Note: the PDK is modified. The flow below ran on IHP SG13G2 with a modified .lib file, in which the cells' delays, pin capacitances and power were randomly rescaled. The results are therefore not those of the original IHP SG13G2. The other PDK files (.lef, .gds, wire RC) are unchanged.

**src/rtl/lc3_intc_pkg.sv**
```systemverilog
// Shared types and helpers for the LC-3 external interrupt controller.
// Imported by the controller top and its arbiter.
package lc3_intc_pkg;

    localparam int DEF_PRI_W = 3;
    localparam int DEF_VEC_W = 8;

    typedef enum logic [0:0] {
        IDLE,
        ASSERT
    } state_e;

    // Callers truncate the result to their vector width, which gives the modulo wrap.
    function automatic logic [31:0] vec_of(input logic [31:0] base, input logic [31:0] idx);
        return base + idx;
    endfunction

endpackage

```
**src/rtl/lc3_intc_arb.sv**
```systemverilog
// Combinational arbiter: picks the highest-priority eligible source.
// Ties resolve to the lowest source index.
module lc3_intc_arb #(
    parameter int NUM_SRC = 8,
    parameter int PRI_W   = 3,
    parameter int SEL_W   = (NUM_SRC > 1) ? $clog2(NUM_SRC) : 1
) (
    input  logic [NUM_SRC-1:0]            i_eligible,
    input  logic [NUM_SRC-1:0][PRI_W-1:0] i_pri,
    output logic                          o_valid,
    output logic [SEL_W-1:0]              o_winner
);

    logic [PRI_W-1:0] w_best_pri;

    always_comb begin
        o_valid    = 1'b0;
        o_winner   = '0;
        w_best_pri = '0;
        for (int i = 0; i < NUM_SRC; i++) begin
            // Strict compare while scanning upward keeps the lowest index on ties.
            if (i_eligible[i] && (!o_valid || (i_pri[i] > w_best_pri))) begin
                o_valid    = 1'b1;
                o_winner   = SEL_W'(i);
                w_best_pri = i_pri[i];
            end
        end
    end

endmodule

```
**src/rtl/lc3_intc.sv**
```systemverilog
// External interrupt controller driving the LC-3 IRQ/INTV/INTP inputs.
// Per-source enable/priority registers, edge or level sensing, arbitration and ack handshake.
module lc3_intc
    import lc3_intc_pkg::*;
#(
    parameter int                 NUM_SRC   = 8,
    parameter int                 PRI_W     = DEF_PRI_W,
    parameter int                 VEC_W     = DEF_VEC_W,
    parameter logic [VEC_W-1:0]   VEC_BASE  = VEC_W'('h80),
    parameter logic [NUM_SRC-1:0] EDGE_MASK = '1,
    localparam int                SEL_W     = (NUM_SRC > 1) ? $clog2(NUM_SRC) : 1
) (
    input  logic               clk,
    input  logic               rst,
    input  logic [NUM_SRC-1:0] src_irq,
    input  logic               cfg_we,
    input  logic [SEL_W-1:0]   cfg_sel,
    input  logic               cfg_en,
    input  logic [PRI_W-1:0]   cfg_pri,
    input  logic [PRI_W-1:0]   cpu_pri,
    input  logic               int_ack,
    output logic               IRQ,
    output logic [VEC_W-1:0]   INTV,
    output logic [PRI_W-1:0]   INTP,
    output logic [NUM_SRC-1:0] pending
);

    logic [NUM_SRC-1:0]            r_src_q;
    logic [NUM_SRC-1:0]            r_pending;
    logic [NUM_SRC-1:0]            r_en;
    logic [NUM_SRC-1:0][PRI_W-1:0] r_pri;
    state_e                        r_state;
    logic [SEL_W-1:0]              r_win;
    logic                          r_irq;
    logic [VEC_W-1:0]              r_intv;
    logic [PRI_W-1:0]              r_intp;

    logic [NUM_SRC-1:0] w_rise;
    logic [NUM_SRC-1:0] w_clr;
    logic [NUM_SRC-1:0] w_pending_d;
    logic [NUM_SRC-1:0] w_eligible;
    logic               w_valid;
    logic [SEL_W-1:0]   w_winner;
    logic [VEC_W-1:0]   w_vec;
    logic               w_win_elig;
    logic               w_retarget;
    logic               w_cfg_hit;

    assign w_rise    = src_irq & ~r_src_q;
    assign w_cfg_hit = cfg_we && (32'(cfg_sel) < 32'(NUM_SRC));

    // Only the presented winner is cleared, and only by an ack while it is presented.
    always_comb begin
        w_clr = '0;
        if ((r_state == ASSERT) && int_ack) begin
            w_clr[r_win] = 1'b1;
        end
    end

    always_comb begin
        w_pending_d = '0;
        w_eligible  = '0;
        for (int i = 0; i < NUM_SRC; i++) begin
            if (EDGE_MASK[i]) begin
                // A fresh rise beats a simultaneous ack so the new event is not lost.
                w_pending_d[i] = w_rise[i] | (r_pending[i] & ~w_clr[i]);
            end else begin
                w_pending_d[i] = src_irq[i];
            end
            w_eligible[i] = r_pending[i] & r_en[i] & (r_pri[i] > cpu_pri);
        end
    end

    lc3_intc_arb #(
        .NUM_SRC (NUM_SRC),
        .PRI_W   (PRI_W),
        .SEL_W   (SEL_W)
    ) u_arb (
        .i_eligible (w_eligible),
        .i_pri      (r_pri),
        .o_valid    (w_valid),
        .o_winner   (w_winner)
    );

    assign w_vec      = VEC_W'(vec_of(32'(VEC_BASE), 32'(w_winner)));
    assign w_win_elig = w_eligible[r_win];
    assign w_retarget = w_valid && (!w_win_elig || (r_pri[w_winner] > r_pri[r_win]));

    always_ff @(posedge clk or posedge rst) begin
        if (rst) begin
            r_src_q   <= '0;
            r_pending <= '0;
        end else begin
            r_src_q   <= src_irq;
            r_pending <= w_pending_d;
        end
    end

    always_ff @(posedge clk or posedge rst) begin
        if (rst) begin
            r_en  <= '0;
            r_pri <= '0;
        end else if (w_cfg_hit) begin
            r_en[cfg_sel]  <= cfg_en;
            r_pri[cfg_sel] <= cfg_pri;
        end
    end

    always_ff @(posedge clk or posedge rst) begin
        if (rst) begin
            r_state <= IDLE;
            r_irq   <= 1'b0;
            r_win   <= '0;
            r_intv  <= '0;
            r_intp  <= '0;
        end else begin
            unique case (r_state)
                IDLE: begin
                    if (w_valid) begin
                        r_win   <= w_winner;
                        r_intv  <= w_vec;
                        r_intp  <= r_pri[w_winner];
                        r_irq   <= 1'b1;
                        r_state <= ASSERT;
                    end
                end
                ASSERT: begin
                    if (int_ack) begin
                        r_irq   <= 1'b0;
                        r_state <= IDLE;
                    end else if (w_retarget) begin
                        r_win  <= w_winner;
                        r_intv <= w_vec;
                        r_intp <= r_pri[w_winner];
                    end else if (!w_win_elig) begin
                        r_irq   <= 1'b0;
                        r_state <= IDLE;
                    end
                end
            endcase
        end
    end

    assign IRQ     = r_irq;
    assign INTV    = r_intv;
    assign INTP    = r_intp;
    assign pending = r_pending;

endmodule

```
**config.mk**
```make
export PLATFORM = ihp-sg13g2
export DESIGN_NAME = lc3_intc
export DESIGN_NICKNAME = d
export VERILOG_FILES = /design/src/rtl/lc3_intc_pkg.sv /design/src/rtl/lc3_intc_arb.sv /design/src/rtl/lc3_intc.sv
export SDC_FILE = /design/constraint.sdc
export NUM_CORES = 1
export LEC_CHECK = 0
export BUFFER_PORTS_ARGS = -buffer_cell sg13g2_buf_1
export CORE_UTILIZATION = 50
export CTS_BUF_LIST = sg13g2_buf_16
export DETAILED_ROUTE_END_ITERATION = 8
export LIB_FILES = /design/modified/sg13g2_stdcell_typ_1p20V_25C.lib
export PLACE_DENSITY = 0.7
export SLEW_MARGIN = 0
export SYNTH_ARGS = -nofsm -noshare
export SYNTH_HDL_FRONTEND = slang
export SYNTH_SLANG_ARGS = --single-unit
```
**constraint.sdc**
```tcl
create_clock -name clk -period 5.7 [get_ports clk]
set_input_delay 0.285 -clock clk [delete_from_list [all_inputs] [get_ports clk]]
set_output_delay 0.285 -clock clk [all_outputs]
set_load 0.05 [all_outputs]
```
**ihp-sg13g2_excerpts/config.mk**
```make
# Some lines of ihp-sg13g2/config.mk
# The design's config.mk overrides what is set with ?=.
export DONT_USE_CELLS += \
sg13g2_lgcp_1 \
sg13g2_sighold \
sg13g2_slgcp_1 \
sg13g2_dfrbp_2
export CORE_MARGIN ?= 17.5
export PLACE_DENSITY ?= 0.65
export MIN_ROUTING_LAYER    ?= Metal2
export MAX_ROUTING_LAYER    ?= Metal5
```
**ihp-sg13g2_excerpts/tech.lef**
```lef
# Some lines of ihp-sg13g2/lef/sg13g2_tech.lef
LAYER Metal2
  TYPE ROUTING ;
  DIRECTION VERTICAL ;
  PITCH 0.48 ;
  WIDTH 0.20 ;
END Metal2
LAYER Metal3
  TYPE ROUTING ;
  DIRECTION HORIZONTAL ;
  PITCH 0.42 ;
  WIDTH 0.20 ;
END Metal3
LAYER Metal4
  TYPE ROUTING ;
  DIRECTION VERTICAL ;
  PITCH 0.48 ;
  WIDTH 0.20 ;
END Metal4
LAYER Metal5
  TYPE ROUTING ;
  DIRECTION HORIZONTAL ;
  PITCH 0.42 ;
  WIDTH 0.20 ;
END Metal5
# Some lines of ihp-sg13g2/lef/sg13g2_stdcell.lef
SITE CoreSite
  CLASS CORE ;
  SIZE 0.48 BY 3.78 ;
END CoreSite
```
**ihp-sg13g2_excerpts/setRC.tcl**
```tcl
# Some lines of ihp-sg13g2/setRC.tcl
# Resistance in kohm and capacitance in pF, per um of wire. Final timing uses extracted values instead.
set_layer_rc -layer Metal2 -resistance 2.53519E-03 -capacitance 1.69121E-04
set_layer_rc -layer Metal3 -resistance 1.54329E-03 -capacitance 1.82832E-04
set_layer_rc -layer Metal4 -resistance 6.31424E-04 -capacitance 1.66454E-04
set_layer_rc -layer Metal5 -resistance 6.84051E-04 -capacitance 8.57431E-05
set_wire_rc -signal -resistance 2.07259E-03 -capacitance 1.73072E-04
set_wire_rc -clock -resistance 2.48603E-03 -capacitance 1.44812E-04
```
**ihp-sg13g2_excerpts/modified/cells.lib**
```liberty
/* modified .lib: these are not the original PDK's values */
/* An excerpt, not the whole library; the values are the modified ones that the flow read. Cells:
   for some kinds of gate, the type with the most instances after synthesis (run 1). It also covers
   part of the worst setup path after layout (run 1). Some of that path's arcs have their delay
   table, with only the index points near the path's slews and loads. Of an arc's conditions, only
   those that set its delay on the path are kept. Further tables are examples, with their first few
   index points only. Other cells, attributes and tables are omitted. */
/* /design/modified/sg13g2_stdcell_typ_1p20V_25C.lib (modified) */
library (sg13g2_stdcell_typ_1p20V_25C) {
  delay_model : table_lookup;
  capacitive_load_unit (1,pf);
  leakage_power_unit : "1pW";
  time_unit : "1ns";
  voltage_unit : "1V";
  nom_voltage : 1.2;
  power_lut_template (POWER_7x7ds1) {
    variable_1 : input_transition_time;
    variable_2 : total_output_net_capacitance;
  }
  lu_table_template (TIMING_DELAY_7x7ds1) {
    variable_1 : input_net_transition;
    variable_2 : total_output_net_capacitance;
  }
  power_lut_template (passive_POWER_7x1ds1) {
    variable_1 : input_transition_time;
  }
  cell (sg13g2_a21oi_1) {
    area : 9.072;
    cell_leakage_power : 73.2653;
    pin (Y) {
      direction : "output";
      function : "!((A1*A2)+B1)";
    }
    pin (A1) {
      direction : "input";
      capacitance : 0.00316462;
    }
    pin (A2) {
      direction : "input";
      capacitance : 0.00320196;
    }
    pin (B1) {
      direction : "input";
      capacitance : 0.0030222;
    }
  }
  cell (sg13g2_a221oi_1) {
    area : 14.5152;
    pin (Y) {
      direction : "output";
      function : "!((A1*A2)+(B1*B2)+C1)";
      timing () {
        related_pin : "B2";
        timing_sense : negative_unate;
        timing_type : combinational;
        when : "(A1 * !A2 * B1 * !C1)";
        cell_rise (TIMING_DELAY_7x7ds1) {
          index_1 ("0.0186, 0.0966, 0.174");
          index_2 ("0.001, 0.0234");
          values ( \
            "0.128803, 0.36828", \
            "0.16352, 0.405108", \
            "0.188987, 0.437209" \
          );
        }
      }
    }
    pin (A1) {
      direction : "input";
      capacitance : 0.00311488;
    }
    pin (A2) {
      direction : "input";
      capacitance : 0.00315259;
    }
    pin (B1) {
      direction : "input";
      capacitance : 0.00307076;
    }
    pin (B2) {
      direction : "input";
      capacitance : 0.00317162;
    }
    pin (C1) {
      direction : "input";
      capacitance : 0.0029987;
    }
  }
  cell (sg13g2_and2_1) {
    area : 9.072;
    cell_leakage_power : 97.7031;
    pin (X) {
      direction : "output";
      function : "(A*B)";
      timing () {
        related_pin : "A";
        timing_sense : positive_unate;
        timing_type : combinational;
        cell_rise (TIMING_DELAY_7x7ds1) {
          index_1 ("0.0186, 0.0966, 0.174");
          index_2 ("0.001, 0.0234");
          values ( \
            "0.0550269, 0.112118", \
            "0.0817444, 0.139643", \
            "0.0992771, 0.157862" \
          );
        }
      }
    }
    pin (A) {
      direction : "input";
      capacitance : 0.00345788;
    }
    pin (B) {
      direction : "input";
      capacitance : 0.00344912;
    }
  }
  cell (sg13g2_buf_1) {
    area : 7.2576;
    cell_leakage_power : 44.1268;
    pin (X) {
      direction : "output";
      function : "A";
      timing () {
        related_pin : "A";
        timing_sense : positive_unate;
        timing_type : combinational;
        cell_rise (TIMING_DELAY_7x7ds1) {
          index_1 ("0.174, 0.3294, 0.6408, 1.263");
          index_2 ("0.001, 0.0234, 0.039");
          values ( \
            "0.155682, 0.256168, 0.321515", \
            "0.199362, 0.304056, 0.369279", \
            "0.258084, 0.373512, 0.438176", \
            "0.337141, 0.472758, 0.537304" \
          );
        }
      }
    }
    pin (A) {
      direction : "input";
      capacitance : 0.00305558;
    }
  }
  cell (sg13g2_dfrbpq_1) {
    area : 48.9888;
    cell_leakage_power : 311.415;
    pin (Q) {
      direction : "output";
      function : "IQ";
    }
    pin (CLK) {
      direction : "input";
      capacitance : 0.00301895;
      internal_power () {
        rise_power (passive_POWER_7x1ds1) {
          index_1 ("0.0186, 0.0966");
          values ( \
            "0.0129248, 0.0124728" \
          );
        }
      }
    }
    pin (D) {
      direction : "input";
      capacitance : 0.00154739;
    }
    pin (RESET_B) {
      direction : "input";
      capacitance : 0.00554446;
    }
    ff (IQ,IQN) {
      clear : "RESET_B'";
      clocked_on : "CLK";
      next_state : "D";
    }
  }
  cell (sg13g2_dfrbpq_2) {
    area : 50.8032;
    pin (Q) {
      direction : "output";
      function : "IQ";
      timing () {
        related_pin : "CLK";
        timing_sense : non_unate;
        timing_type : rising_edge;
        cell_fall (TIMING_DELAY_7x7ds1) {
          index_1 ("0.0186, 0.0966, 0.174");
          index_2 ("0.001, 0.0468, 0.078");
          values ( \
            "0.238518, 0.327712, 0.377846", \
            "0.292253, 0.381344, 0.431533", \
            "0.328454, 0.417537, 0.467732" \
          );
        }
      }
    }
    pin (CLK) {
      direction : "input";
      capacitance : 0.00302918;
    }
    pin (D) {
      direction : "input";
      capacitance : 0.00155138;
    }
    pin (RESET_B) {
      direction : "input";
      capacitance : 0.00559248;
    }
    ff (IQ,IQN) {
      clear : "RESET_B'";
      clocked_on : "CLK";
      next_state : "D";
    }
  }
  cell (sg13g2_inv_1) {
    area : 5.4432;
    cell_leakage_power : 40.9521;
    pin (Y) {
      direction : "output";
      function : "!(A)";
      timing () {
        related_pin : "A";
        timing_sense : negative_unate;
        timing_type : combinational;
        cell_rise (TIMING_DELAY_7x7ds1) {
          index_1 ("0.0186, 0.0966");
          index_2 ("0.001, 0.0234");
          values ( \
            "0.0242663, 0.100178", \
            "0.0470034, 0.150307" \
          );
        }
      }
    }
    pin (A) {
      direction : "input";
      capacitance : 0.00289612;
    }
  }
  cell (sg13g2_mux2_1) {
    area : 18.144;
    cell_leakage_power : 91.1454;
    pin (X) {
      direction : "output";
      function : "(!S*A0)+(S*A1)";
      internal_power () {
        related_pin : "S";
        rise_power (POWER_7x7ds1) {
          index_1 ("0.0186, 0.0966");
          index_2 ("0.001, 0.0234, 0.039");
          values ( \
            "0.0130705, 0.0136186, 0.0136582", \
            "0.012939, 0.0134593, 0.0135434" \
          );
        }
      }
    }
    pin (A0) {
      direction : "input";
      capacitance : 0.00336447;
    }
    pin (A1) {
      direction : "input";
      capacitance : 0.00349038;
    }
    pin (S) {
      direction : "input";
      capacitance : 0.00611088;
    }
  }
  cell (sg13g2_mux2_2) {
    area : 19.9584;
    pin (X) {
      direction : "output";
      function : "(!S*A0)+(S*A1)";
      timing () {
        related_pin : "A0";
        timing_sense : positive_unate;
        timing_type : combinational;
        cell_rise (TIMING_DELAY_7x7ds1) {
          index_1 ("0.0966, 0.174");
          index_2 ("0.001, 0.0468");
          values ( \
            "0.143012, 0.230593", \
            "0.173668, 0.263089" \
          );
        }
      }
    }
    pin (A0) {
      direction : "input";
      capacitance : 0.00335422;
    }
    pin (A1) {
      direction : "input";
      capacitance : 0.00347908;
    }
    pin (S) {
      direction : "input";
      capacitance : 0.00610104;
    }
  }
  cell (sg13g2_nand2_1) {
    area : 7.2576;
    cell_leakage_power : 47.9349;
    pin (Y) {
      direction : "output";
      function : "!(A*B)";
    }
    pin (A) {
      direction : "input";
      capacitance : 0.00380943;
    }
    pin (B) {
      direction : "input";
      capacitance : 0.00393112;
    }
  }
  cell (sg13g2_nand3_1) {
    area : 9.072;
    pin (Y) {
      direction : "output";
      function : "!(A*B*C)";
      timing () {
        related_pin : "C";
        timing_sense : negative_unate;
        timing_type : combinational;
        cell_fall (TIMING_DELAY_7x7ds1) {
          index_1 ("0.0186, 0.0966");
          index_2 ("0.001, 0.0234");
          values ( \
            "0.052579, 0.177112", \
            "0.0762615, 0.205862" \
          );
        }
      }
    }
    pin (A) {
      direction : "input";
      capacitance : 0.0038013;
    }
    pin (B) {
      direction : "input";
      capacitance : 0.00397253;
    }
    pin (C) {
      direction : "input";
      capacitance : 0.0039325;
    }
  }
  cell (sg13g2_nor2_1) {
    area : 7.2576;
    cell_leakage_power : 51.4126;
    pin (Y) {
      direction : "output";
      function : "!(A+B)";
    }
    pin (A) {
      direction : "input";
      capacitance : 0.00297987;
    }
    pin (B) {
      direction : "input";
      capacitance : 0.00286068;
    }
  }
  cell (sg13g2_nor2_2) {
    area : 10.8864;
    pin (Y) {
      direction : "output";
      function : "!(A+B)";
      timing () {
        related_pin : "A";
        timing_sense : negative_unate;
        timing_type : combinational;
        cell_fall (TIMING_DELAY_7x7ds1) {
          index_1 ("0.3294, 0.6408");
          index_2 ("0.001, 0.0234");
          values ( \
            "0.0837876, 0.163749", \
            "0.109916, 0.22288" \
          );
        }
      }
    }
    pin (A) {
      direction : "input";
      capacitance : 0.00568725;
    }
    pin (B) {
      direction : "input";
      capacitance : 0.00549223;
    }
  }
  cell (sg13g2_o21ai_1) {
    area : 9.072;
    cell_leakage_power : 96.2464;
    pin (Y) {
      direction : "output";
      function : "!((A1+A2)*B1)";
      timing () {
        related_pin : "A1";
        timing_sense : negative_unate;
        timing_type : combinational;
        cell_rise (TIMING_DELAY_7x7ds1) {
          index_1 ("0.0966, 0.174");
          index_2 ("0.001, 0.0234");
          values ( \
            "0.133488, 0.358445", \
            "0.159438, 0.397271" \
          );
        }
      }
      internal_power () {
        related_pin : "B1";
        rise_power (POWER_7x7ds1) {
          index_1 ("0.0186, 0.0966, 0.174");
          index_2 ("0.001, 0.0234");
          values ( \
            "0.00271004, 0.00353186", \
            "0.00246462, 0.00315416", \
            "0.00270189, 0.00292268" \
          );
        }
      }
    }
    pin (A1) {
      direction : "input";
      capacitance : 0.00357384;
    }
    pin (A2) {
      direction : "input";
      capacitance : 0.00354104;
    }
    pin (B1) {
      direction : "input";
      capacitance : 0.00340221;
    }
  }
  cell (sg13g2_or3_1) {
    area : 12.7008;
    cell_leakage_power : 46.3307;
    pin (X) {
      direction : "output";
      function : "(A+B+C)";
      timing () {
        related_pin : "B";
        timing_sense : positive_unate;
        timing_type : combinational;
        cell_fall (TIMING_DELAY_7x7ds1) {
          index_1 ("0.0186, 0.0966, 0.174");
          index_2 ("0.001, 0.0234");
          values ( \
            "0.149885, 0.23762", \
            "0.182838, 0.270887", \
            "0.207288, 0.297187" \
          );
        }
      }
    }
    pin (A) {
      direction : "input";
      capacitance : 0.00262017;
    }
    pin (B) {
      direction : "input";
      capacitance : 0.00255291;
    }
    pin (C) {
      direction : "input";
      capacitance : 0.00242711;
    }
  }
  cell (sg13g2_tielo) {
    area : 7.2576;
    cell_leakage_power : 36.4442;
    pin (L_LO) {
      direction : "output";
      function : "0";
    }
  }
}
```
The following results are with the modified .lib, not the original.
# --- Word-level counts from Yosys, hierarchy flattened ---
# Index checks and enable logic that the tools add are counted.
word_totals:
  output_inout_bits: 20
  ff_bits: 64
  word_cells: 174
op_classes:
  mux: 59
  n_bitwise: 43
  n_reduce_logical: 29
  n_eq_ne: 5
  order_cmp: 21
  add_sub_neg: 1
ops:
  columns: ["op", "count"]
  rows:
  - ["$mux W3", 20]
  - ["$gt A3 B3 Y1", 16]
  - ["$mux W8", 4]
  - ["$and A1 B1 Y1", 24]
  - ["$bwmux W24", 1]
  - ["$mux W1", 20]
  - ["$bmux W3 S3", 2]
  - ["$pmux W8 S2", 1]
  - ["$lt A3 B4 Y1 const B", 3]
  - ["$pmux W3 S2", 2]
  - ["$logic_and A1 B1 Y1", 11]
  - ["$demux W3 S3", 1]
  - ["$not A1 Y1", 9]
  - ["$add A8 B3 Y8 const A", 1]
  - ["$and A8 B8 Y8", 1]
  - ["$bwmux W8", 1]
  - ["$logic_not A1 Y1", 8]
  - ["$logic_or A1 B1 Y1", 8]
  - ["$not A8 Y8", 1]
  - ["$or A1 B1 Y1", 8]
  - ["$demux W1 S3", 2]
  - ["$ge A3 B1 Y1 const B", 2]
  - ["$ne A3 B3 Y1 const B", 2]
  - ["$reduce_and A3 Y1", 2]
  - ["5 further kinds", 8]

# --- Logic depth before layout (Yosys ltp) ---
# Gate-level depths: netlist (run 1).
depth:
  depth_word: 39
  depth_mapped: 28

# --- Cells and area by module ---
# Synthesis (run 1) repeated with hierarchy kept, for this count alone.
hier_totals:
  hier_cells: 525
  area_unflattened_um2: 8028.4
modules_own_cells:
  columns: ["module", "cells_per_inst", "area_per_inst_um2", "seq_area_each_um2", "instances"]
  rows:
  - ["lc3_intc", 293, 5742.5, 2792.4, 1]
  - ["lc3_intc_arb", 232, 2285.8, 0.0, 1]

# --- Worst setup path after synthesis (run 1) ---
# Ideal clock, no wire load.
synth_path:
  path_kind: "reg2reg"
  startpoint: "reg r_pending[1] (netlist: pending[1])"
  endpoint: "reg r_intp[0] (netlist: INTP[0])"
  slack_ps: 576
  path_stages_with_launch: 28
  t_required_ps: 5519
  period_less_slack_ps: 5124
  t_arrival_ps: 4943
  setup_ps: 181
  cell_sequence: "dfrbpq_1 nand2_1 nor2_1 a221oi_1 buf_2 o21ai_1 inv_1 mux2_1 a221oi_1 buf_4 nor2_2 buf_8 a21o_1 nor3_1 a221oi_1 a21o_2 a21o_2 o21ai_1 buf_4 and4_1 buf_4 a21oi_2 mux2_1 a221oi_1 buf_1 or3_1 a221oi_1 mux2_1"
synth_via:
  elab_chain_cells: 35
  word_cells_on_any_way: 62
synth_rtl:
  columns: ["element", "line_no", "source"]
  rows:
  - ["from (decl)", "lc3_intc.sv:29", "logic [NUM_SRC-1:0] r_pending;"]
  - ["from (signal assigned)", "lc3_intc.sv:95", "r_pending <= w_pending_d;"]
  - ["$and A1 B1 Y1 * (2 in series)", "lc3_intc.sv:70", "w_eligible[i] = r_pending[i] & r_en[i] & (r_pri[i] > cpu_pri);"]
  - ["$logic_and A1 B1 Y1", "lc3_intc_arb.sv:22", "if (i_eligible[i] && (!o_valid || (i_pri[i] > w_best_pri))) begin"]
  - ["$mux W3 / $mux W1 (equally long branches)", "lc3_intc_arb.sv:22", null]
  - ["$gt A3 B3 Y1 / $logic_not A1 Y1 (equally long branches)", "lc3_intc_arb.sv:22", null]
  - ["$logic_or A1 B1 Y1", "lc3_intc_arb.sv:22", null]
  - ["$logic_and A1 B1 Y1", "lc3_intc_arb.sv:22", null]
  - ["$mux W3 / $mux W1 (equally long branches)", "lc3_intc_arb.sv:22", null]
  - ["$gt A3 B3 Y1 / $logic_not A1 Y1 (equally long branches)", "lc3_intc_arb.sv:22", null]
  - ["(+18 left out)", null, null]
  - ["$mux W3", "lc3_intc_arb.sv:22", null]
  - ["$bmux W3 S3", "lc3_intc.sv:87, lc3_intc.sv:122, lc3_intc.sv:134", null]
  - ["$mux W3 (implied by the code)", "lc3_intc.sv:87, lc3_intc.sv:122, lc3_intc.sv:134", null]
  - ["$gt A3 B3 Y1", "lc3_intc.sv:87", "assign w_retarget = w_valid && (!w_win_elig || (r_pri[w_winner] > r_pri[r_win]));"]
  - ["$logic_or A1 B1 Y1", "lc3_intc.sv:87", null]
  - ["$logic_and A1 B1 Y1", "lc3_intc.sv:87", null]
  - ["$ne A2 B1 Y1 (no source line)", null, null]
  - ["$reduce_and A3 Y1 (no source line)", null, null]
  - ["to (signal assigned)", "lc3_intc.sv:122", "r_intp <= r_pri[w_winner];"]
  - ["to (signal assigned)", "lc3_intc.sv:134", "r_intp <= r_pri[w_winner];"]
  - ["to (decl)", "lc3_intc.sv:36", "logic [PRI_W-1:0] r_intp;"]
# Mark *: on every way between the ends. The rest lies on a longest branch, timed or not. The select of a mux whose other input is x is not followed.
# A chain may end at the register's enable or synchronous reset.

# --- Final worst setup path (run 1) ---
layout_path:
  startpoint: "reg r_pri[1] (netlist name)"
  endpoint: "reg r_win[0]"
layout_via:
  elab_chain_cells: 38
  word_cells_on_any_way: 69
layout_rtl:
  columns: ["element", "line_no", "source"]
  rows:
  - ["from (decl)", "lc3_intc.sv:31", "logic [NUM_SRC-1:0][PRI_W-1:0] r_pri;"]
  - ["from (signal, indexed assignment)", "lc3_intc.sv:105", "r_pri[cfg_sel] <= cfg_pri;"]
  - ["$gt A3 B3 Y1", "lc3_intc.sv:70", null]
  - ["$and A1 B1 Y1", "lc3_intc.sv:70", null]
  - ["$mux W3 / $mux W1 (equally long branches)", "lc3_intc_arb.sv:22", null]
  - ["$gt A3 B3 Y1 / $logic_not A1 Y1 (equally long branches)", "lc3_intc_arb.sv:22", null]
  - ["$logic_or A1 B1 Y1", "lc3_intc_arb.sv:22", null]
  - ["$logic_and A1 B1 Y1", "lc3_intc_arb.sv:22", null]
  - ["$mux W3 / $mux W1 (equally long branches)", "lc3_intc_arb.sv:22", null]
  - ["$gt A3 B3 Y1 / $logic_not A1 Y1 (equally long branches)", "lc3_intc_arb.sv:22", null]
  - ["(+22 left out)", null, null]
  - ["$mux W3", "lc3_intc_arb.sv:22", null]
  - ["$bmux W3 S3", "lc3_intc.sv:87", null]
  - ["$mux W3 (implied by the code)", "lc3_intc.sv:87", null]
  - ["$gt A3 B3 Y1", "lc3_intc.sv:87", null]
  - ["$logic_or A1 B1 Y1", "lc3_intc.sv:87", null]
  - ["$logic_and A1 B1 Y1", "lc3_intc.sv:87", null]
  - ["$ne A2 B1 Y1 (no source line)", null, null]
  - ["$reduce_and A3 Y1 (no source line)", null, null]
  - ["to (signal assigned)", "lc3_intc.sv:120", "r_win <= w_winner;"]
  - ["to (signal assigned)", "lc3_intc.sv:132", "r_win <= w_winner;"]
  - ["to (decl)", "lc3_intc.sv:33", "logic [SEL_W-1:0] r_win;"]
# Parallel ways exist; a longest one is shown, timed or not. The select of a mux whose other input is x is not followed.

# --- The excerpt's cells in the synthesized netlist (run 1) ---
synth_cells_by_type:
  columns: ["cell", "count", "area_um2"]
  rows:
  - ["o21ai_1", 73, 662.3]
  - ["dfrbpq_1", 57, 2792.4]
  - ["nand2_1", 52, 377.4]
  - ["inv_1", 47, 255.8]
  - ["a21oi_1", 35, 317.5]
  - ["mux2_1", 34, 616.9]
  - ["nor2_1", 34, 246.8]
  - ["a221oi_1", 30, 435.5]
  - ["and2_1", 22, 199.6]
  - ["buf_1", 20, 145.2]
  - ["nand3_1", 17, 154.2]
  - ["or3_1", 8, 101.6]
  - ["nor2_2", 3, 32.7]
  - ["mux2_2", 2, 39.9]
  - ["tielo", 1, 7.3]
  - ["types not in the excerpt (21)", 177, 2225.6]
  - ["total", 612, 8610.4]

# --- Worst setup path after layout (run 1), arc by arc ---
# Extracted parasitics: loads include the wires, and delays are computed at the effective capacitance, not at the whole load.
layout_path_start:
  path_kind: "reg2reg"
  launch_clk_at_ns: 0.3807
layout_arcs:
  columns: ["cell", "arc", "edges", "input_wire_delay_ns", "in_slew_ns", "fanout", "load_cap_pF", "cell_delay_ns"]
  rows:
  - ["dfrbpq_2", "CLK -> Q", "rise -> fall", 0.0000, 0.0392, 8, 0.0361, 0.3207]
  - ["nand2b_2", "A_N -> Y", "fall -> fall", 0.0005, 0.0969, 2, 0.0102, 0.1318]
  - ["a221oi_1", "B2 -> Y", "fall -> rise", 0.0001, 0.0571, 4, 0.0217, 0.3682]
  - ["nor2_2", "A -> Y", "rise -> fall", 0.0003, 0.3912, 4, 0.0161, 0.1473]
  - ["buf_2", "A -> X", "fall -> fall", 0.0002, 0.1028, 2, 0.0102, 0.1678]
  - ["or3_1", "B -> X", "fall -> fall", 0.0001, 0.0460, 2, 0.0098, 0.1960]
  - ["a221oi_1", "B2 -> Y", "fall -> rise", 0.0000, 0.0629, 3, 0.0154, 0.3031]
  - ["o21ai_1", "A1 -> Y", "rise -> fall", 0.0003, 0.3002, 5, 0.0192, 0.3076]
  - ["buf_2", "A -> X", "fall -> fall", 0.0002, 0.2426, 3, 0.0169, 0.2387]
  - ["nor2_2", "A -> Y", "fall -> rise", 0.0001, 0.0674, 6, 0.0316, 0.1524]
  - ["buf_2", "A -> X", "rise -> rise", 0.0002, 0.1507, 2, 0.0074, 0.1807]
  - ["a221oi_1", "B1 -> Y", "rise -> fall", 0.0000, 0.0487, 1, 0.0080, 0.1065]
  - ["(+2 left out)", null, null, null, null, null, null, null]
  - ["nand3_1", "C -> Y", "rise -> fall", 0.0000, 0.0468, 3, 0.0142, 0.1355]
  - ["a221oi_1", "B2 -> Y", "fall -> rise", 0.0002, 0.1282, 3, 0.0158, 0.3352]
  - ["nand4_1", "A -> Y", "rise -> fall", 0.0002, 0.3086, 2, 0.0159, 0.2556]
  - ["buf_1", "A -> X", "fall -> fall", 0.0003, 0.2219, 1, 0.0052, 0.1875]
  - ["buf_1", "A -> X", "fall -> fall", 0.0001, 0.0491, 2, 0.0076, 0.1231]
  - ["o21ai_1", "A2 -> Y", "fall -> rise", 0.0001, 0.0501, 1, 0.0046, 0.1344]
  - ["mux2_2", "A0 -> X", "rise -> rise", 0.0000, 0.1403, 3, 0.0174, 0.1920]
  - ["a221oi_1", "B1 -> Y", "rise -> fall", 0.0003, 0.0646, 4, 0.0152, 0.1539]
  - ["o21ai_1", "A1 -> Y", "fall -> rise", 0.0001, 0.1673, 4, 0.0231, 0.3905]
  - ["buf_1", "A -> X", "rise -> rise", 0.0002, 0.3606, 1, 0.0063, 0.2302]
  - ["o21ai_1", "A2 -> Y", "rise -> fall", 0.0001, 0.0689, 1, 0.0054, 0.1039]
  - ["nor4_1", "D -> Y", "fall -> rise", 0.0001, 0.0967, 1, 0.0018, 0.1076]
layout_path_end:
  t_arrival_ns: 5.8903
  t_required_ns: 5.8898
  slack_ns: -0.0005

The following results are with the modified .lib, not the original.
==> results of run 1 <==
[how the worst max path moves through the flow]
| stage | end | slack (ps) | depth (start not counted) |
|---|---|---|---|
| 3_3_place_gp | INTP[2] | 40 | 22 |
| 6_report | r_win[0] | -0.5 | 25 |
| 5_1_grt | INTP[0] | -370 | 23 |
| 2_1_floorplan | INTP[0] | 580 | 27 |
| 3_5_place_dp | INTV[2] | -100 | 22 |
| 4_1_cts | INTV[2] | 9 | 23 |
[sequential cells by signal, summed over array words and instances (netlist names)]
register / cells
r_pri: 24
pending: 8
r_en: 8
r_src_q: 8
INTP: 3
INTV: 2
r_win: 2
IRQ: 1
r_state: 1
[where the power goes]
part	switching, uW	internal (uW)
clock	184	469
combinational	799	737
sequential	82.6	779
total	1070	1980
[cells by family (layout without fill, tap and decap cells)]
family | Yosys count | after routing | synth area share
DFF | 57 | 57 | 0.324
muxes | 44 | 44 | 0.112
AOI/OAI and AO/OA | 185 | 185 | 0.231
other | 1 | 4 | 0.000843
and+or+nand+nor | 238 | 238 | 0.253
buffers and inverters | 87 | 211 | 0.0794
[cells in the mapped netlist (all sizes together), types with 4 or more instances]
cell / count / area (um2)
o21ai: 73 / 662
dfrbpq: 57 / 2790
nand2: 52 / 377
inv: 48 / 263
a21oi: 40 / 390
buf: 39 / 421
nor2: 37 / 279
mux2: 36 / 657
a221oi: 30 / 435
nand2b: 25 / 238
a21o: 23 / 296
and2: 22 / 200
a22oi: 19 / 206
nor2b: 19 / 172
nand3: 17 / 154
nor4: 15 / 174
nor3: 11 / 99.8
mux4: 8 / 305
or2: 8 / 72.6
or3: 8 / 102
nand4: 7 / 76.2
and4: 6 / 87.1
nand3b: 5 / 63.5
and3: 4 / 50.8
[area by class of cell]
cell class	instances	area, um2	share of cell area
Clock inverter	7	38.1	0.00375
Multi-Input combinational cell	467	5180	0.510
Clock buffer	17	771	0.0760
Timing Repair Buffer	139	1070	0.105
Tie cell	4	29.0	0.00286
Inverter	48	265	0.0261
Sequential cell	57	2800	0.276
[stage by stage]
step                setup TNS [ps]  cell area (um2)  cells  total power [uW]
global placement                 0             9070    691              2260
floorplan                        0             8630    615              2000
detailed placement            -375             9070    691              2280
CTS                              0             9930    720              2980
finish                      -0.533            10100    739              3050
global route                 -2300            10100    739              3190
[worst reg2reg max path, stage by stage (launching register included)]
cell	delay [ps]
dfrbpq_2	320
nand2b_2	130
a221oi_1	370
nor2_2	150
buf_2	170
or3_1	200
a221oi_1	300
o21ai_1	310
buf_2	240
nor2_2	150
buf_2	180
a221oi_1	110
a221oi_1	390
nand3b_1	150
nand3_1	140
a221oi_1	340
nand4_1	260
buf_1	190
buf_1	120
o21ai_1	130
mux2_2	190
a221oi_1	150
o21ai_1	390
buf_1	230
o21ai_1	100
nor4_1	110
[timing repair]
item | 4_1_cts | 5_1_grt
endpoints found under the setup margin | 7 | 7
setup buffers | 5 | 20
hold endpoints to repair | 0 | 0
hold buffers | 0 | 0
resized for setup | 1 | 16
pin swaps | 5 | 38
[metal layers]
metal | share of wire | routed length [um]
Metal4 | 0.086 | 1820
Metal3 | 0.43 | 8970
Metal5 | 0.0031 | 65
Metal2 | 0.48 | 10200
==> flow_summary.yaml, run 1 <==
setup_path:
  startpoint: "r_pri[1]"
  critPathArrivalTime_ps: 5890
  r2r-start: "r_pri[1]"
  cpPeakStageDelay_ps: 390
  reg2reg_slack_ps: -0.5
  worstSetupEndpointType: "flip-flop"
  timing.critical_path.buf_inv: 6
  cp_slowest_cell: "a221oi_1"
  cp_top_family: "compound AO/OA/AOI/OAI gates"
  reg2reg_to: "r_win[0]"
  worstSetupPathType: "flip-flop to flip-flop"
  critical_path_required_ps: 5890
  cp_common_cell: "a221oi_1"
  start_kind: "flip-flop"
  path_max_fanout: 8
  rr_worst_depth: 25
sta:
  final.period_utilization: 1.00
  max_clock_freq_mhz: 175
  finClkSkew_ps: 7.80
  drv_fanout: 1
  period_needed_ps: 5700
  holdWs_ps: 39.3
  setup_ws_ps: -0.533
  rsz0062_at_grt: "yes"
  setup_viol: 1
  worstMarginPinSlew_ps: 583
  maxSlewHeadroom: 0.768
  drv_slew: 0
  hold_viol_final: 0
layout:
  fillers: 900
  fin_nets: 756
  final_common_cell: "buf_1"
  final_core_util: 0.605
  layout-drive-gt1-share: 0.0798
  diodes: 0
  final_cell_mix: "buf_1, o21ai_1, dfrbpq_1, inv_1, nand2_1"
  areaGrowthSynthToFinish_pct: 17.8
die:
  rows: 34
  fp.dieW_um: 166
  tap_cells: 0
  die_height_um: 166
  start_util: 0.513
  core_um2: 16800
  dieArea_um2: 27600
  io_pins: 42
grt:
  busiest_layer: "Metal2"
  grt_max_degree: 17
  antenna_found_initial: 0
  grt_pass1_wl_um: 33200
  grt_use_metal4: 0.0139
  use_metal3: 0.152
  use_metal2: 0.262
  grtUsageTotal: 0.103
  grt_pass1_vias: 5099
  grt-ovfl-total: 0
synth:
  synth_area_um2: 8610
  synth_seq_cells: 57
  syn_inst: 612
  ys_seq_area_frac: 0.324
  synth_flop_cell: "dfrbpq_1"
  synth.avg_cell_area_um2: 14.1
  yosys_warnings: 1
  synth.distinct_cells: 36
detailed_routing:
  route.vias.total: 5253
  drt_iter0_markers: 362
  wirelength_um: 21000
  final_antenna_net_count: 0
  wire_per_inst_um: 28.4
  viasPerCell: 7.11
  drc: 0
  first_pass_iters: 4
place:
  gp_congestion: 0.519
  port_buffers: 37
  preCtsSetupSlack_ps: -104
  hpwlAfterDp_um: 16100
clock_network:
  clk_latency_ps: 390
  root_buffer: "buf_16"
  cts_tree: "done"
  clock_path_buffers: 2
  cts.sinks: 57
  clk_pin_slew_ps: 40
  htree_levels: 4
  cts_buffers: 17
job:
  maxCapViolCount: 0
outcome:
  violations: "max-fanout violations, negative setup slack"
  outcome: "finished with violations"
worst_hold_path:
  hold-path-endpoint: "r_src_q[6]"
  hold_path.class: "primary input to flip-flop"
  hp-start: "src_irq[6]"
  whs_path_depth: 1
pwr:
  power.leakage_uw: 0.288
  powerDensity_nw_per_um2: 301
  ir_drop_mv: 2.53
Note: power is estimated with default switching activity, not from simulation.
==> run 2, diff against run 1 <==
- ABC_AREA: not set -> 1
- PLACE_DENSITY: 0.7 -> 0.71
- SLEW_MARGIN: 0 -> 30
The following results are with the modified .lib, not the original.
==> run 2 against run 1 <==
The run ends with max-fanout violations unresolved. Worst hold slack better by 3.2 ps. Clock skew down 2.7 ps. Die area down 14%. Worst setup slack better by 610 ps. Clock-buffer cell count unchanged. Largest power group unchanged. Highest routed layer unchanged.
==> flow_summary.yaml, run 2 <==
outcome:
  outcome: "finished with violations"
  violations: "max-fanout violations"
place:
  port_buffers: 37
  hpwlAfterDp_um: 12500
  gp_congestion: 0.510
  placed_area_um2: 7280
layout:
  final_common_cell: "nand2_1"
  top_register: "r_pri"
  seq_area_um2: 2790
  final_design_area_no_fill_um2: 8100
  diodes: 0
  multi_input_area_um2: 3770
  largest_reg_flops: 24
  fillers: 796
  final_cell_mix: "nand2_1, nand3_1, dfrbpq_1, buf_1, inv_1"
  fin_nets: 635
  areaGrowthSynthToFinish_pct: 13.4
  layout-drive-gt1-share: 0.134
synth:
  synth_comb_area_leader: "simple AND/OR/NAND/NOR gates"
  yosysTopAreaCell: "dfrbpq_1"
  synth_most_common_cell: "nand2_1"
  synth_xor_area_frac: 0
  synth_simple_gate_area_share: 0.405
  synth_flop_cell: "dfrbpq_1"
  syn_inst: 558
  synth_seq_cells: 57
  yosys_warnings: 1
  synthTopCellsByArea: "dfrbpq_1, nand2_1, nand3_1"
  synth.avg_cell_area_um2: 12.8
  muxShareOfSynthArea: 0
  ys_seq_area_frac: 0.391
  synth_area_um2: 7140
  synth.distinct_cells: 30
  yosysTopAreaCellShare: 0.391
  synth-compound-area-share: 0.123
  synthTopCellsByCount: "nand2_1, nand3_1, dfrbpq_1"
pwr:
  p_int_uw: 1610
  ir_drop_mv: 4.49
  clkPwrFrac: 0.267
  power.total_uw: 2440
  p_seq_frac: 0.336
  combPwrFrac: 0.397
  power.leakage_uw: 0.251
  switching_power_uw: 823
  powerDensity_nw_per_um2: 301
  sw_frac_of_total: 0.338
detailed_routing:
  first_pass_iters: 5
  drt_iter0_markers: 304
  viasPerCell: 6.40
  wirelength_um: 15900
  wire_per_inst_um: 25.7
  route.vias.total: 3956
  final_antenna_net_count: 0
  drc: 0
die:
  dieArea_um2: 23900
  core_um2: 13900
  rows: 31
  io_pins: 42
  tap_cells: 0
  start_util: 0.512
  fp.dieW_um: 155
  die_height_um: 155
sta:
  setup_viol: 0
  rsz0062_at_grt: "no"
  drv_fanout: 1
  finClkSkew_ps: 5.14
  final.period_utilization: 0.893
  period_needed_ps: 5090
  tns_ps: 0
  worstMarginPinSlew_ps: 787
  hold_viol_final: 0
  max_clock_freq_mhz: 196
  maxSlewHeadroom: 0.686
  drv_slew: 0
clock_network:
  post_cts_resized: 0
  cts.sinks: 57
  cts_tree: "done"
  htree_levels: 4
  clk_pin_slew_ps: 40
  root_buffer: "buf_16"
  ctsHoldBuffers: 0
  cts_setup_buffers: 0
  clk_latency_ps: 380
  clock_path_buffers: 2
  cts_buffers: 17
grt:
  grt_max_degree: 17
  grt-ovfl-total: 0
  grt_pass1_vias: 3807
  antenna_found_initial: 0
  grtUsageTotal: 0.0913
  grt_pass1_wl_um: 24700
setup_path:
  reg2reg_to: "r_win[1]"
  critPathArrivalTime_ps: 5300
  reg2reg_slack_ps: 610
  critical_path_required_ps: 5910
  cpPeakStageDelay_ps: 320
  r2r-start: "r_pri[4]"
  cp_common_cell: "nand2_2"
  worstSetupEndpointType: "flip-flop"
  path_max_fanout: 8
  start_kind: "flip-flop"
  rr_worst_depth: 53
  cp_slowest_cell: "dfrbpq_1"
  worstSetupPathType: "flip-flop to flip-flop"
job:
  maxCapViolCount: 0
worst_hold_path:
  hold_path.class: "primary input to flip-flop"
  hp-start: "src_irq[2]"
  whs_path_depth: 1
  hold-path-endpoint: "r_src_q[2]"
-- run 2: cell families after synthesis --
| kind of cell | count (synthesis) |
|---|---|
| buffers and inverters | 73 |
| AOI/OAI and AO/OA | 88 |
| DFF | 57 |
| other | 1 |
| and+or+nand+nor | 339 |
-- run 2: routing by layer --
layer	vias up	routed length, um	track usage
Metal5	-	24	0
Metal4	4	1060	0.00556
Metal3	179	6940	0.142
Metal2	1779	7880	0.228
Metal1	1994	-	-
-- run 2: power by group through the flow --
stage / logic (uW) / registers (uW) / clock network [uW]
after floorplan: 746 / 870 / 0
after global placement: 936 / 823 / 0
after detailed placement: 952 / 825 / 0
after CTS: 958 / 818 / 654
after global routing: 1050 / 826 / 671
final: 968 / 819 / 649
-- run 2: layout make-up --
| type | instances | share of cell area |
|---|---|---|
| inverter | 50 | 0.0356 |
| tie | 4 | 0.00358 |
| multi-input combinational | 427 | 0.466 |
| clock buffer | 17 | 0.0952 |
| sequential | 57 | 0.345 |
| clock inverter | 7 | 0.00470 |
| timing repair buffer | 56 | 0.0504 |
-- run 2: critical path: cells and delay by family, from the launching register on --
| family | cells | cell delay [ps] |
|---|---|---|
| compound gates | 3 | 450 |
| simple gates | 47 | 3400 |
| flops | 1 | 320 |
| buf+inv | 3 | 760 |
-- run 2: how the worst max path moves through the flow --
stage / from / to / slack, ps / cells after the start
after floorplan: pending[0] / r_win[1] / 1360 / 57
after global placement: cpu_pri[1] / r_win[0] / 780 / 52
after detailed placement: cpu_pri[2] / r_win[0] / 510 / 52
after CTS: r_pri[4] / r_win[0] / 510 / 52
after global routing: r_pri[4] / r_win[0] / 140 / 53
final: r_pri[4] / r_win[1] / 610 / 53
-- run 2: stage by stage --
stage / cells / setup slack (ps) / hold slack (ps) / utilization
after global placement: 592 / 780 / 368 / 0.522
after floorplan: 561 / 1360 / 331 / -
after global routing: 618 / 141 / 20.3 / 0.581
final: 618 / 608 / 42.5 / 0.581
after detailed placement: 592 / 505 / 367 / 0.522
after CTS: 616 / 510 / 24.8 / 0.580
==> run 3, diff against run 2 <==
- CORE_MARGIN: not set -> 24
The following results are with the modified .lib, not the original.
==> run 3 against run 2 <==
The run still ends with max-fanout violations unresolved. Clock-buffer cell count unchanged. Sequential power about the same. Critical endpoint is now INTP[0]. Largest power group unchanged. Sequential share of layout area is 0.054 points higher. First-iteration DRC count is 4.9% lower. Utilization increased by 1.6 points. Non-clock buffer count down 2. Sequential cell count did not move. Largest cell class unchanged. Critical path type unchanged. Routed wire length rose by 1.1%. Register-to-register slack worse by 110 ps. Clock skew is 3.0 ps higher.
==> flow_summary.yaml, run 3 (same netlist as run 2, synthesis figures left out) <==
setup_path:
  cp_common_cell: "nand2_2"
  reg2reg_slack_ps: 490
  critical_path_required_ps: 5910
  timing.critical_path.buf_inv: 3
  start_kind: "flip-flop"
  path_max_fanout: 8
  worstSetupPathType: "flip-flop to flip-flop"
  rr_worst_depth: 51
  critPathArrivalTime_ps: 5420
  reg2reg_to: "INTP[0]"
  startpoint: "r_pri[4]"
  cp_top_family: "simple AND/OR/NAND/NOR gates"
  worstSetupEndpointType: "flip-flop"
  cp_slowest_cell: "dfrbpq_1"
  cpPeakStageDelay_ps: 340
  r2r-start: "r_pri[4]"
  cp.depth: 51
  worstSetupEndpoint: "INTP[0]"
clock_network:
  root_buffer: "buf_16"
  cts_buffers: 17
  cts.sinks: 57
  htree_levels: 4
  cts_tree: "done"
  clk_latency_ps: 380
  clk_pin_slew_ps: 40
  clock_path_buffers: 2
  ctsHoldBuffers: 0
grt:
  antenna_found_initial: 0
  grt_pass1_wl_um: 25200
  grtUsageTotal: 0.0785
  grt_max_degree: 17
  grt_pass1_vias: 3868
  grt-ovfl-total: 0
pwr:
  switching_power_uw: 825
  power.leakage_uw: 0.238
  p_seq_frac: 0.337
  combPwrFrac: 0.398
  powerDensity_nw_per_um2: 301
  p_int_uw: 1610
  sw_frac_of_total: 0.338
  clkPwrFrac: 0.266
  ir_drop_mv: 3.07
layout:
  final_cell_mix: "nand2_1, nand3_1, dfrbpq_1, inv_1, buf_1"
  fillers: 757
  final_core_util: 0.597
  final_common_cell: "nand2_1"
  diodes: 0
  areaGrowthSynthToFinish_pct: 13.2
  final_design_area_no_fill_um2: 8090
  layout-drive-gt1-share: 0.136
  top_register: "r_pri"
  layout.cells.non_filler: 616
  fin_nets: 633
  largest_reg_flops: 24
sta:
  hold_viol_final: 0
  final.period_utilization: 0.913
  drv_fanout: 1
  finClkSkew_ps: 8.13
  setup_viol: 0
  maxSlewHeadroom: 0.687
  worstMarginPinSlew_ps: 784
  max_clock_freq_mhz: 192
  drv_slew: 0
  period_needed_ps: 5210
  tns_ps: 0
detailed_routing:
  final_antenna_net_count: 0
  first_pass_iters: 5
  wl_metal4_um: 1010
  route.vias.total: 3949
  drc: 0
  dr.max_layer_used: "Metal5"
  viasPerCell: 6.41
  wirelength_um: 16100
  drt_iter0_markers: 289
  wire_per_inst_um: 26.1
  metal2_length_um: 7790
  metal3_length_um: 7260
die:
  fp.dieW_um: 168
  rows: 30
  start_util: 0.527
  die_height_um: 168
  core_um2: 13600
  dieArea_um2: 28100
  tap_cells: 0
  io_pins: 42
job:
  maxCapViolCount: 0
outcome:
  outcome: "finished with violations"
  violations: "max-fanout violations"
place:
  port_buffers: 37
  dp_cells: 591
  gp_congestion: 0.504
  placed_area_um2: 7270
  hpwlAfterDp_um: 12600
worst_hold_path:
  hold_path.class: "primary input to flip-flop"
==> run 3: changes by cell type in the layout (fill, tap and decap cells not counted), sizes merged <==
cell / change
buf: -2
==> run 3: final cells by class <==
cell class	count	area, um2	share of cell area
Multi-Input combinational cell	427	3770	0.467
Sequential cell	57	2790	0.345
Clock buffer	17	771	0.0953
Timing Repair Buffer	54	396	0.0489
Inverter	50	288	0.0357
Clock inverter	7	38.1	0.00471
Tie cell	4	29.0	0.00359
==> run 3: metal layers <==
layer   vias up  GRT usage
Metal1     1991          -
Metal4        4    0.00380
Metal2     1795      0.190
Metal3      159      0.127
Metal5        -          0
==> run 3: worst min path at each step <==
| stage | from | to | slack (ps) | cells past startpoint |
|---|---|---|---|---|
| 2_1_floorplan | src_irq[0] | r_src_q[0] | 330 | 0 |
| 3_3_place_gp | r_src_q[2] | pending[2] | 370 | 1 |
| 3_5_place_dp | INTV[7] | INTV[7] | 370 | 1 |
| 4_1_cts | src_irq[1] | r_src_q[1] | 20 | 1 |
| 5_1_grt | src_irq[3] | r_src_q[3] | 20 | 1 |
| 6_report | src_irq[1] | r_src_q[1] | 50 | 1 |
==> run 3: what timing repair did <==
action | CTS | global route
gates resized for setup | 0 | 1
setup buffers | 0 | 1
setup endpoints to repair | 0 | 7
==> run 3: metrics by stage <==
stage          power [uW]  worst slack (ps)  hold slack (ps)
2_1_floorplan        1620              1360              331
3_3_place_gp         1760               737              367
3_5_place_dp         1780               428              369
4_1_cts              2430               356             24.6
5_1_grt              2550             -44.8             22.4
6_report             2440               495             45.2
==> run 3: power groups by stage <==
stage / Sequential (uW) / Clock, uW / Combinational (uW)
floorplan: 870 / 0 / 746
global placement: 824 / 0 / 938
detailed placement: 826 / 0 / 952
CTS: 819 / 652 / 960
global route: 828 / 671 / 1050
finish: 820 / 647 / 970
